[src/rtl/fetch_pkg.sv]
// Shared constants, types and the branch-target helper for the instruction fetch stage.
package fetch_pkg;

    localparam logic [31:0] PC_OFFSET        = 32'd8;
    localparam logic [31:0] RESET_PC_DEFAULT = 32'h0000_0000;
    localparam logic [31:0] ARM_NOP          = 32'hE1A0_0000;

    typedef enum logic {
        IDLE = 1'b0,
        REQ  = 1'b1
    } fetch_state_e;

    typedef struct packed {
        logic [31:0] instr;
        logic [31:0] pc;
    } fetch_entry_t;

    // The ARM PC reads two words ahead of the branch; the result is forced word-aligned.
    function automatic logic [31:0] branch_target(input logic [31:0] branch_pc,
                                                  input logic [31:0] ext_imm);
        return (branch_pc + PC_OFFSET + ext_imm) & 32'hFFFF_FFFC;
    endfunction

endpackage

[src/rtl/fetch_buffer.sv]
// Two-entry {instr, pc} queue with synchronous clear and same-cycle push/pop.
// Head outputs come straight from the entry-0 register.
module fetch_buffer
    import fetch_pkg::*;
(
    input  logic        clk_i,
    input  logic        rst_i,
    input  logic        clear_i,
    input  logic        push_i,
    input  logic        pop_i,
    input  logic [31:0] instr_i,
    input  logic [31:0] pc_i,
    output logic [31:0] instr_o,
    output logic [31:0] pc_o,
    output logic        valid_o,
    output logic [1:0]  count_o
);

    fetch_entry_t ent0_q, ent0_d;
    fetch_entry_t ent1_q, ent1_d;
    logic [1:0]   count_q, count_d;
    logic [1:0]   occ_after_pop;
    logic         empty, full;
    logic         do_push, do_pop;

    assign empty         = (count_q == 2'd0);
    assign full          = (count_q == 2'd2);
    assign do_pop        = pop_i && !empty;
    assign do_push       = push_i && (!full || do_pop);
    assign occ_after_pop = count_q - {1'b0, do_pop};

    always_comb begin
        ent0_d  = ent0_q;
        ent1_d  = ent1_q;
        count_d = count_q;
        if (clear_i) begin
            count_d = 2'd0;
        end else begin
            if (do_pop) begin
                ent0_d = ent1_q;
            end
            // The incoming word lands in the first slot left free after the pop.
            if (do_push) begin
                if (occ_after_pop == 2'd0) begin
                    ent0_d = '{instr: instr_i, pc: pc_i};
                end else begin
                    ent1_d = '{instr: instr_i, pc: pc_i};
                end
            end
            count_d = count_q + {1'b0, do_push} - {1'b0, do_pop};
        end
    end

    always_ff @(posedge clk_i) begin
        if (rst_i) begin
            ent0_q  <= '0;
            ent1_q  <= '0;
            count_q <= 2'd0;
        end else begin
            ent0_q  <= ent0_d;
            ent1_q  <= ent1_d;
            count_q <= count_d;
        end
    end

    assign instr_o = ent0_q.instr;
    assign pc_o    = ent0_q.pc;
    assign valid_o = !empty;
    assign count_o = count_q;

endmodule

[src/rtl/fetch_unit.sv]
// Instruction fetch stage: PC, branch-target adder, request FSM, drop flag and 2-entry queue.
//   state | meaning
//   IDLE  | no request outstanding, waiting for a free queue slot
//   REQ   | IM_Req high, IM_Addr held until IM_Ack
module fetch_unit
    import fetch_pkg::*;
#(
    parameter logic [31:0] RESET_PC  = RESET_PC_DEFAULT,
    parameter int          BUF_DEPTH = 2
) (
    input  logic        CLK,
    input  logic        Reset,
    output logic        IM_Req,
    output logic [31:0] IM_Addr,
    input  logic        IM_Ack,
    input  logic [31:0] IM_RData,
    output logic [31:0] Instr,
    output logic [31:0] InstrPC,
    output logic        InstrValid,
    input  logic        InstrReady,
    input  logic        BranchTaken,
    input  logic [31:0] BranchPC,
    input  logic [31:0] ExtImm
);

    localparam logic [1:0] DepthC = 2'(BUF_DEPTH);

    fetch_state_e state_q, state_d;
    logic [31:0]  pc_q, pc_d;
    logic [31:0]  addr_q, addr_d;
    logic         drop_q, drop_d;

    logic         ack, push, pop, slots_free;
    logic [1:0]   count, count_after;
    logic [31:0]  target;

    assign ack         = (state_q == REQ) && IM_Ack;
    assign pop         = InstrValid && InstrReady && !BranchTaken;
    assign push        = ack && !drop_q && !BranchTaken;
    assign count_after = BranchTaken ? 2'd0 : (count + {1'b0, push} - {1'b0, pop});
    assign slots_free  = (count_after < DepthC);
    assign target      = branch_target(BranchPC, ExtImm);

    always_comb begin
        state_d = state_q;
        pc_d    = pc_q;
        addr_d  = addr_q;
        drop_d  = drop_q;
        if (BranchTaken) begin
            pc_d = target;
            // An un-acked request must complete at its original address; its data is dropped.
            if (state_q == REQ && !IM_Ack) begin
                drop_d = 1'b1;
            end else begin
                state_d = REQ;
                addr_d  = target;
                drop_d  = 1'b0;
            end
        end else if (state_q == IDLE) begin
            if (slots_free) begin
                state_d = REQ;
                addr_d  = pc_q;
            end
        end else if (IM_Ack) begin
            if (drop_q) begin
                drop_d = 1'b0;
                addr_d = pc_q;
            end else begin
                pc_d   = addr_q + 32'd4;
                addr_d = addr_q + 32'd4;
                if (!slots_free) begin
                    state_d = IDLE;
                end
            end
        end
    end

    always_ff @(posedge CLK) begin
        if (Reset) begin
            state_q <= IDLE;
            pc_q    <= RESET_PC;
            addr_q  <= RESET_PC;
            drop_q  <= 1'b0;
        end else begin
            state_q <= state_d;
            pc_q    <= pc_d;
            addr_q  <= addr_d;
            drop_q  <= drop_d;
        end
    end

    assign IM_Req  = (state_q == REQ);
    assign IM_Addr = addr_q;

    fetch_buffer u_buf (
        .clk_i   (CLK),
        .rst_i   (Reset),
        .clear_i (BranchTaken),
        .push_i  (push),
        .pop_i   (pop),
        .instr_i (IM_RData),
        .pc_i    (addr_q),
        .instr_o (Instr),
        .pc_o    (InstrPC),
        .valid_o (InstrValid),
        .count_o (count)
    );

endmodule

[config.mk]
export PLATFORM = ihp-sg13g2
export DESIGN_NAME = fetch_unit
export DESIGN_NICKNAME = d
export VERILOG_FILES = /design/src/rtl/fetch_pkg.sv /design/src/rtl/fetch_buffer.sv /design/src/rtl/fetch_unit.sv
export SDC_FILE = /design/constraint.sdc
export NUM_CORES = 1
export LEC_CHECK = 0
export ABC_CLOCK_PERIOD_IN_PS = 2100
export BUFFER_PORTS_ARGS = -buffer_cell sg13g2_buf_2
export CORE_UTILIZATION = 50
export CTS_CLUSTER_SIZE = 5
export DETAILED_ROUTE_END_ITERATION = 12
export HOLD_SLACK_MARGIN = 0.15
export PLACE_DENSITY = 0.74
export SYNTH_ARGS = -nofsm -noshare
export SYNTH_HDL_FRONTEND = slang
export SYNTH_SLANG_ARGS = --single-unit
[constraint.sdc]
create_clock -name CLK -period 2.1 [get_ports CLK]
set_input_delay 0.105 -clock CLK [delete_from_list [all_inputs] [get_ports CLK]]
set_output_delay 0.105 -clock CLK [all_outputs]
set_load 0.05 [all_outputs]
==> results of run 1 <==
-- area by class of cell --
type / instances / area share [%]
flip-flops and latches: 196 / 31.38
inverters: 32 / 0.5806
clock buffers: 50 / 4.935
tie cells: 196 / 4.645
multi-input cells: 1344 / 42.50
repair buffers: 564 / 15.89
clock inverters: 4 / 0.07110
-- cells by family (layout without fill, tap and decap cells) --
| kind of cell | Yosys count | after routing |
|---|---|---|
| AO/OA/AOI/OAI | 380 | 380 |
| XOR/XNOR | 118 | 118 |
| buffers and inverters | 241 | 650 |
| flip-flops | 196 | 196 |
| multiplexers | 79 | 79 |
| other | 1 | 196 |
| AND/OR/NAND/NOR | 767 | 767 |
-- path summary, 6_finish.rpt --
kind / depth (start not counted) / from / end / slack (ns)
setup reg to reg: 16 / IM_Addr[5]$_SDFFE_PP0P_ / IM_Addr[19]$_SDFFE_PP0P_ / 0.06
hold reg to reg: 2 / u_buf.ent1_q[44]$_SDFFE_PP0P_ / u_buf.ent1_q[44]$_SDFFE_PP0P_ / 0.29
setup / recovery: 16 / IM_Addr[5]$_SDFFE_PP0P_ / IM_Addr[19]$_SDFFE_PP0P_ / 0.06
hold / removal: 6 / ExtImm[3] / IM_Addr[3]$_SDFFE_PP0P_ / 0.18
-- per-stage QoR --
step | total power (uW) | worst slack, ns
after detailed placement | 7069 | -0.2192
after global routing | 10920 | -0.1374
after floorplan | 6602 | -0.1192
after global placement | 7025 | -0.1269
final | 10530 | 0.06349
after CTS | 10540 | 0.01631
-- flip-flops by register name, indices dropped and copies added, names as in the netlist --
register and cells:
IM_Req 1, u_buf.instr_o 32, IM_Addr 32, u_buf.ent1_q 64, drop_q 1, u_buf.count_o 2, pc_q 32, u_buf.pc_o 32
-- report_power, final --
part / switching [uW] / internal [uW] / total (uW)
clock: 1160 / 2270 / 3430
combinational: 1030 / 645 / 1680
sequential: 114 / 5300 / 5420
total: 2310 / 8220 / 10500
-- layer usage --
metal / GRT usage (%) / vias to the layer above
Metal1: - / 7076
Metal2: 26.29 / 6079
Metal3: 16.80 / 333
Metal4: 0.1311 / 0
Metal5: 0 / -
-- synthesized netlist by cell type (3+ instances only) --
cell / count
or4_1: 5
a22oi_1: 18
xnor2_1: 79
and2_1: 21
or2_1: 19
a221oi_1: 18
o21ai_1: 134
buf_16: 3
inv_1: 30
nand2_1: 278
nand2b_1: 13
mux2_1: 79
or3_1: 4
nand3b_1: 4
xor2_1: 39
buf_1: 163
buf_2: 23
dfrbpq_1: 196
buf_4: 14
nor3_1: 95
and4_1: 4
a21o_1: 15
nor4_1: 8
and3_1: 8
buf_8: 6
nor2b_1: 10
a21oi_1: 195
nor2_1: 253
nand3_1: 24
nand4_1: 13
-- worst min-delay path: cells and delay by family --
kind | cells | cell delay [ns]
simple gates | 1 | 0.06
compound gates | 1 | 0.06
xor+xnor | 2 | 0.14
buf+inv | 2 | 0.16
-- repair_timing --
action,in CTS,in global routing
resized for setup,0,12
endpoints found under the hold margin,80,0
gates cloned,0,0
setup buffers,0,13
pin swaps,1,16
setup endpoints to repair,1,20
hold buffers,40,0
==> qor.yml, run 1 <==
synthesis:
  ys_ff_latch: 196
  netlist_area_um2: 24630
  synth-xor-area-share_pct: 6.954
  synth.top_cell.area_share_pct: 38.98
  synthMuxAreaShare_pct: 5.820
  synth_ff_type: "dfrbpq_1"
  synth_simple_gate_area_share_pct: 25.14
  synth_compound_area_share_pct: 14.75
  synth_cells: 1782
  yosysTopAreaCell: "dfrbpq_1"
  synth_comb_area_leader: "simple AND/OR/NAND/NOR gates"
  synth_area_leaders: "dfrbpq_1 39%, nand2_1 8.2%, nor2_1 7.5%"
  seq_area_frac_synth_pct: 38.98
  synthesis.area_per_instance_um2: 13.82
  synth_cell_types: 37
  ys_warn_count: 1
power:
  worst_ir_drop_vdd_mv: 8.758
  powerDensity_nw_per_um2: 343.9
  leakage_uw: 1.278
critical_path:
  cp_cell_sequence: "nand4_1 > nor4_2 > nand4_1 > buf_1 > buf_2 > nor3_2 > nand3_1 > nor2_2 > buf_2 > nand2_2 > xor2_1 > nor2_1 > a21oi_1 > o21ai_1 > nor2_1 > nor2_1"
  worst_setup_path_start_kind: "flip-flop"
  cp-end-kind: "flip-flop"
  cpPeakStageDelay_ns: 0.21
  worstPathMaxFanout: 2
  cp_common_cell: "nor2_1"
  crit_family: "simple AND/OR/NAND/NOR gates"
  path_class: "flip-flop to flip-flop"
  worst-path-buf-inv: 3
  cp.arrival_ns: 2.29
  worstPathRequired_ns: 2.35
  crit_slowest_cell: "nand4_1"
global_route:
  grt_max_degree: 17
  first_global_vias: 13405
  grt_usage_pct: 10.58
  overflow: 0
  antenna_found_initial: 0
  grt_pass1_wl_mm: 84.99
routing:
  drt_iter0_drc: 821
  dr_wl_metal4_mm: 1.590
  drc_errors: 0
  drtAntennaViolNets: 0
  wire_per_inst_um: 22.50
  metal3WireLength_mm: 23.63
  top_layer: "Metal4"
  via_per_inst: 5.653
  wl_metal2_mm: 28.46
  routed_wl_mm: 53.68
  via_count: 13488
  drt_first_pass_iters: 5
clock_network:
  clockBufferDepth: 3
  cts_tree: "done"
  numCtsBuffers: 49
  path_clk_slew_ns: 0.03
  clk_latency_ns: 0.38
  clock-root-buffer: "buf_8"
  htree_levels: 5
  clock-sinks: 196
die:
  start_util_pct: 50.77
  dieArea_um2: 66020
  die_w_um: 257.0
  rows: 58
  io_pins: 199
  coreArea_um2: 48510
  tap_cells: 0
  die_h_um: 257.0
final_layout:
  fillers: 2579
  final_core_util_pct: 63.12
  drive_above_1_share_pct: 12.32
  multi_input_area_um2: 13010
  instances_no_fill: 2386
  final_cell_area_um2: 30620
  layout_commonest_cell: "buf_1"
  layout_common_cells: "302 x buf_1, 277 x nand2_1, 251 x nor2_1"
  areaGrowthSynthToFinish_pct: 24.33
  seq_area_um2: 9609
  fin_nets: 2484
  diodes: 0
sta:
  worst_slew_pin_slew_ns: 0.4052
  whs_ns: 0.1794
  setup-violations-final: 0
  max_freq_mhz: 491.0
  min_period_ns: 2.037
  finalHoldViolCount: 0
  clock-skew-final_ns: 0.007490
  relSlewSlack_pct: 83.84
  rsz0062_at_grt: "true"
  timing_max_transition_violations_final: 0
  drv_fanout: 1
  tns_ns: 0
  finalCritPeriodShare_pct: 96.98
outcome:
  status: "finished with violations"
  violations: "fanout limit"
placed_design:
  post_dp_cell_area_um2: 28300
  gp_congestion: 0.5124
  dp_cells: 2279
  port_buffers: 198
  dp_hpwl_mm: 42.31
flow_run:
  cap_violations: 0
hold_path:
  min_path_type: "primary input to flip-flop"
Note: power is estimated with default switching activity, not from simulation.
==> run 2, diff against run 1 <==
==> constraint.sdc (replaced) <==
create_clock -name CLK -period 2.1 [get_ports CLK]
set_input_delay 0.42 -clock CLK [delete_from_list [all_inputs] [get_ports CLK]]
set_output_delay 0.42 -clock CLK [all_outputs]
set_load 0.05 [all_outputs]
==> run 2 against run 1 <==
Effect of this change: the flow finishes with violations (fanout limit, setup timing); power is 0.62% higher; first-iteration DRC count shrank 13%; maximum frequency down 11%; global-route usage barely moved; clock power about the same; utilization grew 1.2 points; wire length up 2.5%; via count rose by 1.7%; register-to-register slack lost 0.04 ns; critical endpoint is now pc_q[31]$_SDFFE_PP0P_; largest power group unchanged.
==> qor.yml, run 2 (synthesis results as in run 1) <==
final_layout:
  seq_area_um2: 9609  # unchanged
  final_cell_area_um2: 31210  # +1.9%
  layout_common_cells: "386 x buf_1, 272 x nand2_1, 245 x nor2_1"
  fillers: 2571  # -0.31%
  multi_input_area_um2: 13210  # +1.5%
  diodes: 0  # unchanged
  drive_above_1_share_pct: 14.29  # +2.0 points
  fin_nets: 2549  # +2.6%
  instances_no_fill: 2450  # +2.7%
  largest_register_ff_count: 64  # unchanged
  largest-register: "u_buf.ent1_q"
  layout_commonest_cell: "buf_1"
  areaGrowthSynthToFinish_pct: 26.73
routing:
  via_count: 13712  # +1.7%
  via_per_inst: 5.597  # -0.99%
  drt_first_pass_iters: 5  # unchanged
  drc_errors: 0  # unchanged
  drt_iter0_drc: 712  # -13%
  wire_per_inst_um: 22.45  # -0.22%
  routed_wl_mm: 55.00  # +2.5%
  drtAntennaViolNets: 0  # unchanged
sta:
  worst_slew_pin_slew_ns: 0.4811  # +0.07587 ns
  timing_max_transition_violations_final: 0  # unchanged
  min_period_ns: 2.298  # +0.2610 ns
  finalHoldViolCount: 0  # unchanged
  setup-violations-final: 10  # +10
  rsz0062_at_grt: "true"
  max_freq_mhz: 435.3  # -11%
  clock-skew-final_ns: 0.008277  # +0.0007875 ns
  drv_fanout: 1  # unchanged
  relSlewSlack_pct: 80.81  # -3.0 points
  whs_ns: 0.2259  # +0.04648 ns
  finalCritPeriodShare_pct: 109.4  # +12 points
  worst_slack_ns: -0.1975  # -0.2610 ns
critical_path:
  crit_family: "compound AO/OA/AOI/OAI gates"
  worst_setup_path_start_kind: "primary input"
  cp-end-kind: "flip-flop"
  cp_cell_sequence: "buf_16 > xnor2_1 > buf_2 > nor2_2 > or4_1 > o21ai_1 > a21oi_2 > o21ai_1 > a21o_1 > and2_1 > a221oi_1 > a22oi_1 > buf_1 > or2_1 > and4_2 > buf_1 > a21oi_1"
  worstPathRequired_ns: 2.35  # about the same
  path_class: "primary input to flip-flop"
  cp.arrival_ns: 2.55  # +0.26 ns
  worstPathMaxFanout: 6  # +4
  cpPeakStageDelay_ns: 0.25  # +0.04 ns
  crit_slowest_cell: "or4_1"
  worst-path-buf-inv: 4  # +1
power:
  internal-power_uw: 8255  # +0.41%
  pwr-share-clk_pct: 32.3  # -0.3 points
  power_uw: 10600  # +0.62%
  power_frac_seq_pct: 51.0  # -0.4 points
  power.switching_uw: 2340  # +1.4%
  leakage_uw: 1.247  # -2.4%
  powerDensity_nw_per_um2: 339.4  # -1.3%
  combPwrFrac_pct: 16.7  # +0.8 points
  sw_frac_of_total_pct: 22.08  # +0.17 points
  worst_ir_drop_vdd_mv: 10.38  # +18%
die:
  die_w_um: 257.0  # unchanged
  io_pins: 199  # unchanged
  coreArea_um2: 48510  # unchanged
  start_util_pct: 50.77  # unchanged
  tap_cells: 0  # unchanged
  dieArea_um2: 66020  # unchanged
  die_h_um: 257.0  # unchanged
  rows: 58  # unchanged
global_route:
  overflow: 0  # unchanged
  grt_pass1_wl_mm: 85.05  # about the same
  grt_usage_pct: 10.58  # about the same
  first_global_vias: 13539  # +1.0%
  grt_max_degree: 17  # unchanged
  antenna_found_initial: 0  # unchanged
clock_network:
  numCtsBuffers: 49  # unchanged
  cts_tree: "done"
  clock-root-buffer: "buf_8"
  clock-sinks: 196  # unchanged
  clockBufferDepth: 3  # unchanged
  path_clk_slew_ns: 0.03  # about the same
  htree_levels: 5  # unchanged
  cts_hold_buf: 0  # -100%
  clk_latency_ns: 0.38  # about the same
placed_design:
  dp_cells: 2350  # +3.1%
  port_buffers: 198  # unchanged
  gp_congestion: 0.5248  # +2.4%
  post_dp_cell_area_um2: 28840  # +1.9%
  pre_cts_ws_ns: -0.5153  # -0.2961 ns
  dp_hpwl_mm: 43.25  # +2.2%
outcome:
  violations: "fanout limit, setup timing"
  status: "finished with violations"
flow_run:
  cap_violations: 0  # unchanged
hold_path:
  min_path_type: "primary input to flip-flop"
## run 2: worst paths after layout
kind                                               startpoint                       endpoint  slack (ns)  cells after the start
worst max-delay path                             BranchPC[14]          pc_q[31]$_SDFFE_PP0P_       -0.20                     17
worst min-delay path                             IM_RData[25]  u_buf.ent1_q[57]$_SDFFE_PP0P_        0.23                      3
worst max register to register        IM_Addr[4]$_SDFFE_PP0P_       IM_Addr[31]$_SDFFE_PP0P_        0.02                     13
worst min register to register  u_buf.ent1_q[19]$_SDFFE_PP0P_  u_buf.ent1_q[19]$_SDFFE_PP0P_        0.30                      2
## run 2: layer usage
metal	routed length (um)	vias up	GRT usage [%]	part of all wire, %
Metal1	-	7209	-	-
Metal2	28530	6171	25.80	52
Metal3	24530	328	17.01	45
Metal4	1924	4	0.3672	3.5
Metal5	15	-	0	0.027
## run 2: power groups by stage
stage                     clock [uW]  combinational, uW  sequential (uW)
final                           3420               1770             5410
after global routing            3610               1940             5420
after global placement             0               1620             5450
after detailed placement           0               1660             5450
after CTS                       3460               1700             5410
after floorplan                    0               1010             5600
## run 2: final cells by class
class                   count  share of cell area, %
repair buffers            629                  16.89
tie cells                 196                  4.557
flip-flops and latches    196                  30.78
inverters                  32                 0.5696
clock buffers              49                  4.819
clock inverters             4                0.06975
multi-input cells        1344                  42.31
## run 2: worst reg2reg max path, stage delays in order (launching register included)
cell      delay (ns)
dfrbpq_2        0.18
nand4_1         0.17
nor4_2          0.16
nand4_1         0.16
buf_2           0.12
nor3_2          0.09
nand3_1         0.16
nor3_2          0.15
nand3_1         0.16
or2_1           0.14
xnor2_1         0.10
o21ai_1         0.10
a21oi_1         0.08
a221oi_1        0.15
## run 2: what timing repair did
item	CTS	global route
endpoints found under the setup margin	14	28
pin swaps	27	49
setup buffers	22	33
gates resized for setup	13	64
## run 2: through the flow
step | setup TNS (ns) | util, %
2_1_floorplan | -1.374 | -
3_3_place_gp | -6.190 | 59.45
3_5_place_dp | -8.514 | 59.45
4_1_cts | -0.1145 | 63.11
5_1_grt | -3.989 | 64.34
6_report | -0.6568 | 64.34
==> run 3, diff against run 2 <==
--- a/config.mk
+++ b/config.mk
@@ -11,7 +11,7 @@
 export CTS_CLUSTER_SIZE = 5
 export DETAILED_ROUTE_END_ITERATION = 12
 export HOLD_SLACK_MARGIN = 0.15
-export PLACE_DENSITY = 0.74
+export PLACE_DENSITY_LB_ADDON = 0.2
 export SYNTH_ARGS = -nofsm -noshare
 export SYNTH_HDL_FRONTEND = slang
 export SYNTH_SLANG_ARGS = --single-unit
==> run 3 against run 2 <==
Effect of this change: the run still ends with fanout limit, setup timing unresolved; highest routed layer is now Metal4; global-route usage is 0.095 points lower; sequential share of layout area hardly changed; final cell count is 0.16% lower; power is 0.18% lower; maximum frequency is 0.43% higher; clock skew is 0.029 ns higher; design area hardly changed; flip-flop and latch count stayed put.
==> qor.yml, run 3 (synthesis results as in run 1) <==
power:
  powerDensity_nw_per_um2: 339.0  # -0.14%
  worst_ir_drop_vdd_mv: 22.33  # +120%
  leakage_uw: 1.242  # -0.37%
clock_network:
  path_clk_slew_ns: 0.03  # about the same
  numCtsBuffers: 49  # unchanged
  htree_levels: 5  # unchanged
  clock-root-buffer: "buf_8"
  clk_latency_ns: 0.39  # about the same
  cts_tree: "done"
  clockBufferDepth: 3  # unchanged
  clock-sinks: 196  # unchanged
global_route:
  first_global_vias: 13474  # -0.48%
  overflow: 0  # unchanged
  grt_usage_pct: 10.48  # -0.095 points
  grt_max_degree: 17  # unchanged
  antenna_found_initial: 0  # unchanged
  grt_pass1_wl_mm: 84.46  # -0.69%
sta:
  max_freq_mhz: 437.1  # +0.43%
  timing_max_transition_violations_final: 0  # unchanged
  worst_slew_pin_slew_ns: 0.3881  # -0.09297 ns
  drv_fanout: 1  # unchanged
  worst_slack_ns: -0.1877  # +0.009849 ns
  rsz0062_at_grt: "true"
  finalHoldViolCount: 0  # unchanged
  min_period_ns: 2.288  # -0.009849 ns
  clock-skew-final_ns: 0.03769  # +0.02942 ns
  finalCritPeriodShare_pct: 108.9  # -0.47 points
  relSlewSlack_pct: 84.52  # +3.7 points
  setup-violations-final: 6  # -4
die:
  tap_cells: 0  # unchanged
  io_pins: 199  # unchanged
  start_util_pct: 50.77  # unchanged
  coreArea_um2: 48510  # unchanged
  dieArea_um2: 66020  # unchanged
  rows: 58  # unchanged
  die_w_um: 257.0  # unchanged
  die_h_um: 257.0  # unchanged
routing:
  drt_first_pass_iters: 5  # unchanged
  via_count: 13597  # -0.84%
  wl_metal2_mm: 27.78  # -2.6%
  drc_errors: 0  # unchanged
  drt_iter0_drc: 646  # -9.3%
  via_per_inst: 5.559  # -0.68%
  metal3WireLength_mm: 24.52  # about the same
  wire_per_inst_um: 21.98  # -2.1%
  drtAntennaViolNets: 0  # unchanged
  routed_wl_mm: 53.77  # -2.2%
  top_layer: "Metal4"
  dr_wl_metal4_mm: 1.476  # -23%
final_layout:
  largest_register_ff_count: 64  # unchanged
  largest-register: "u_buf.ent1_q"
  layout_common_cells: "377 x buf_1, 272 x nand2_1, 249 x nor2_1"
  diodes: 0  # unchanged
  layout_commonest_cell: "buf_1"
  drive_above_1_share_pct: 13.49  # -0.79 points
  fin_nets: 2545  # -0.16%
  areaGrowthSynthToFinish_pct: 26.68  # about the same
  instances_no_fill: 2446  # -0.16%
  fillers: 2589  # +0.70%
  final_core_util_pct: 64.32  # about the same
placed_design:
  port_buffers: 198  # unchanged
  dp_cells: 2347  # -0.13%
  dp_hpwl_mm: 42.72  # -1.2%
  gp_congestion: 0.5225  # -0.44%
hold_path:
  hold_depth: 3  # unchanged
  min_path_type: "primary input to flip-flop"
critical_path:
  crit_slowest_cell: "a221oi_1"
  worstRegToRegCells: 15  # +2
  cp.arrival_ns: 2.53  # -0.02 ns
  worstPathMaxFanout: 4  # -2
  worstPathRequired_ns: 2.35  # about the same
  cp_cell_sequence: "buf_2 > xnor2_1 > nor4_2 > a221oi_1 > or4_1 > a22oi_1 > buf_2 > o21ai_1 > o21ai_1 > nand4_1 > a221oi_1 > a22oi_1 > or4_1 > and4_2 > a221oi_1"
  path_class: "primary input to flip-flop"
  worst_setup_path_start_kind: "primary input"
  cp_common_cell: "a221oi_1"
  cpPeakStageDelay_ns: 0.28  # +0.03 ns
  cp-end-kind: "flip-flop"
flow_run:
  cap_violations: 0  # unchanged
outcome:
  violations: "fanout limit, setup timing"
  status: "finished with violations"
==> run 3: timing repair <==
item | CTS | global route
pin swaps | 34 | 37
resized for setup | 21 | 24
setup endpoints to repair | 13 | 19
setup buffers | 30 | 11
gates cloned | 0 | 0
endpoints found under the hold margin | 0 | 9
hold buffers | 0 | 9
==> run 3: stage by stage <==
step                hold WS, ns  setup slack [ns]  power, uW  area (um^2)  setup TNS [ns]
CTS                      0.1899          -0.05835      10550        30830        -0.08404
finish                   0.2231           -0.1877      10580        31200         -0.4440
global route             0.1525           -0.2751      10980        31200          -1.022
detailed placement       0.2907           -0.5699       7114        28890          -8.765
global placement         0.2849           -0.4729       7076        28890          -6.396
floorplan                0.2777           -0.4277       6605        26140          -1.374
==> run 3: metal layers <==
| metal | vias up | track usage (%) |
|---|---|---|
| Metal4 | 0 | 0.1180 |
| Metal5 | - | 0 |
| Metal2 | 6109 | 25.16 |
| Metal1 | 7206 | - |
| Metal3 | 282 | 17.38 |
==> run 3: final timing paths <==
path	to	startpoint	slack (ns)
max	IM_Addr[31]$_SDFFE_PP0P_	BranchPC[16]	-0.19
min	u_buf.ent1_q[42]$_SDFFE_PP0P_	IM_RData[10]	0.22
max reg2reg	IM_Addr[31]$_SDFFE_PP0P_	IM_Addr[2]$_SDFFE_PP0P_	0.04
min reg2reg	u_buf.ent1_q[19]$_SDFFE_PP0P_	u_buf.ent1_q[19]$_SDFFE_PP0P_	0.30
==> run 3: worst max-delay path: cells and delay by family <==
kind	cells	cell delay [ns]
AOI/OAI and AO/OA	7	0.92
xor gates and xnor gates	1	0.19
and+or+nand+nor	5	0.80
buffers and inverters	2	0.20
==> run 3: layout make-up <==
class	instances	area (um^2)	area share, %
Clock inverter	4	21.77	0.06978
Clock buffer	49	1504	4.821
Sequential cell	196	9609	30.80
Timing Repair Buffer	625	5342	17.12
Tie cell	196	1422	4.559
Multi-Input combinational cell	1344	13130	42.07
Inverter	32	177.8	0.5699
==> run 3: power by group <==
group / internal [uW] / switching (uW) / total [uW]
Clock: 2270 / 1140 / 3410
Combinational: 689 / 1060 / 1750
Sequential: 5300 / 107 / 5410
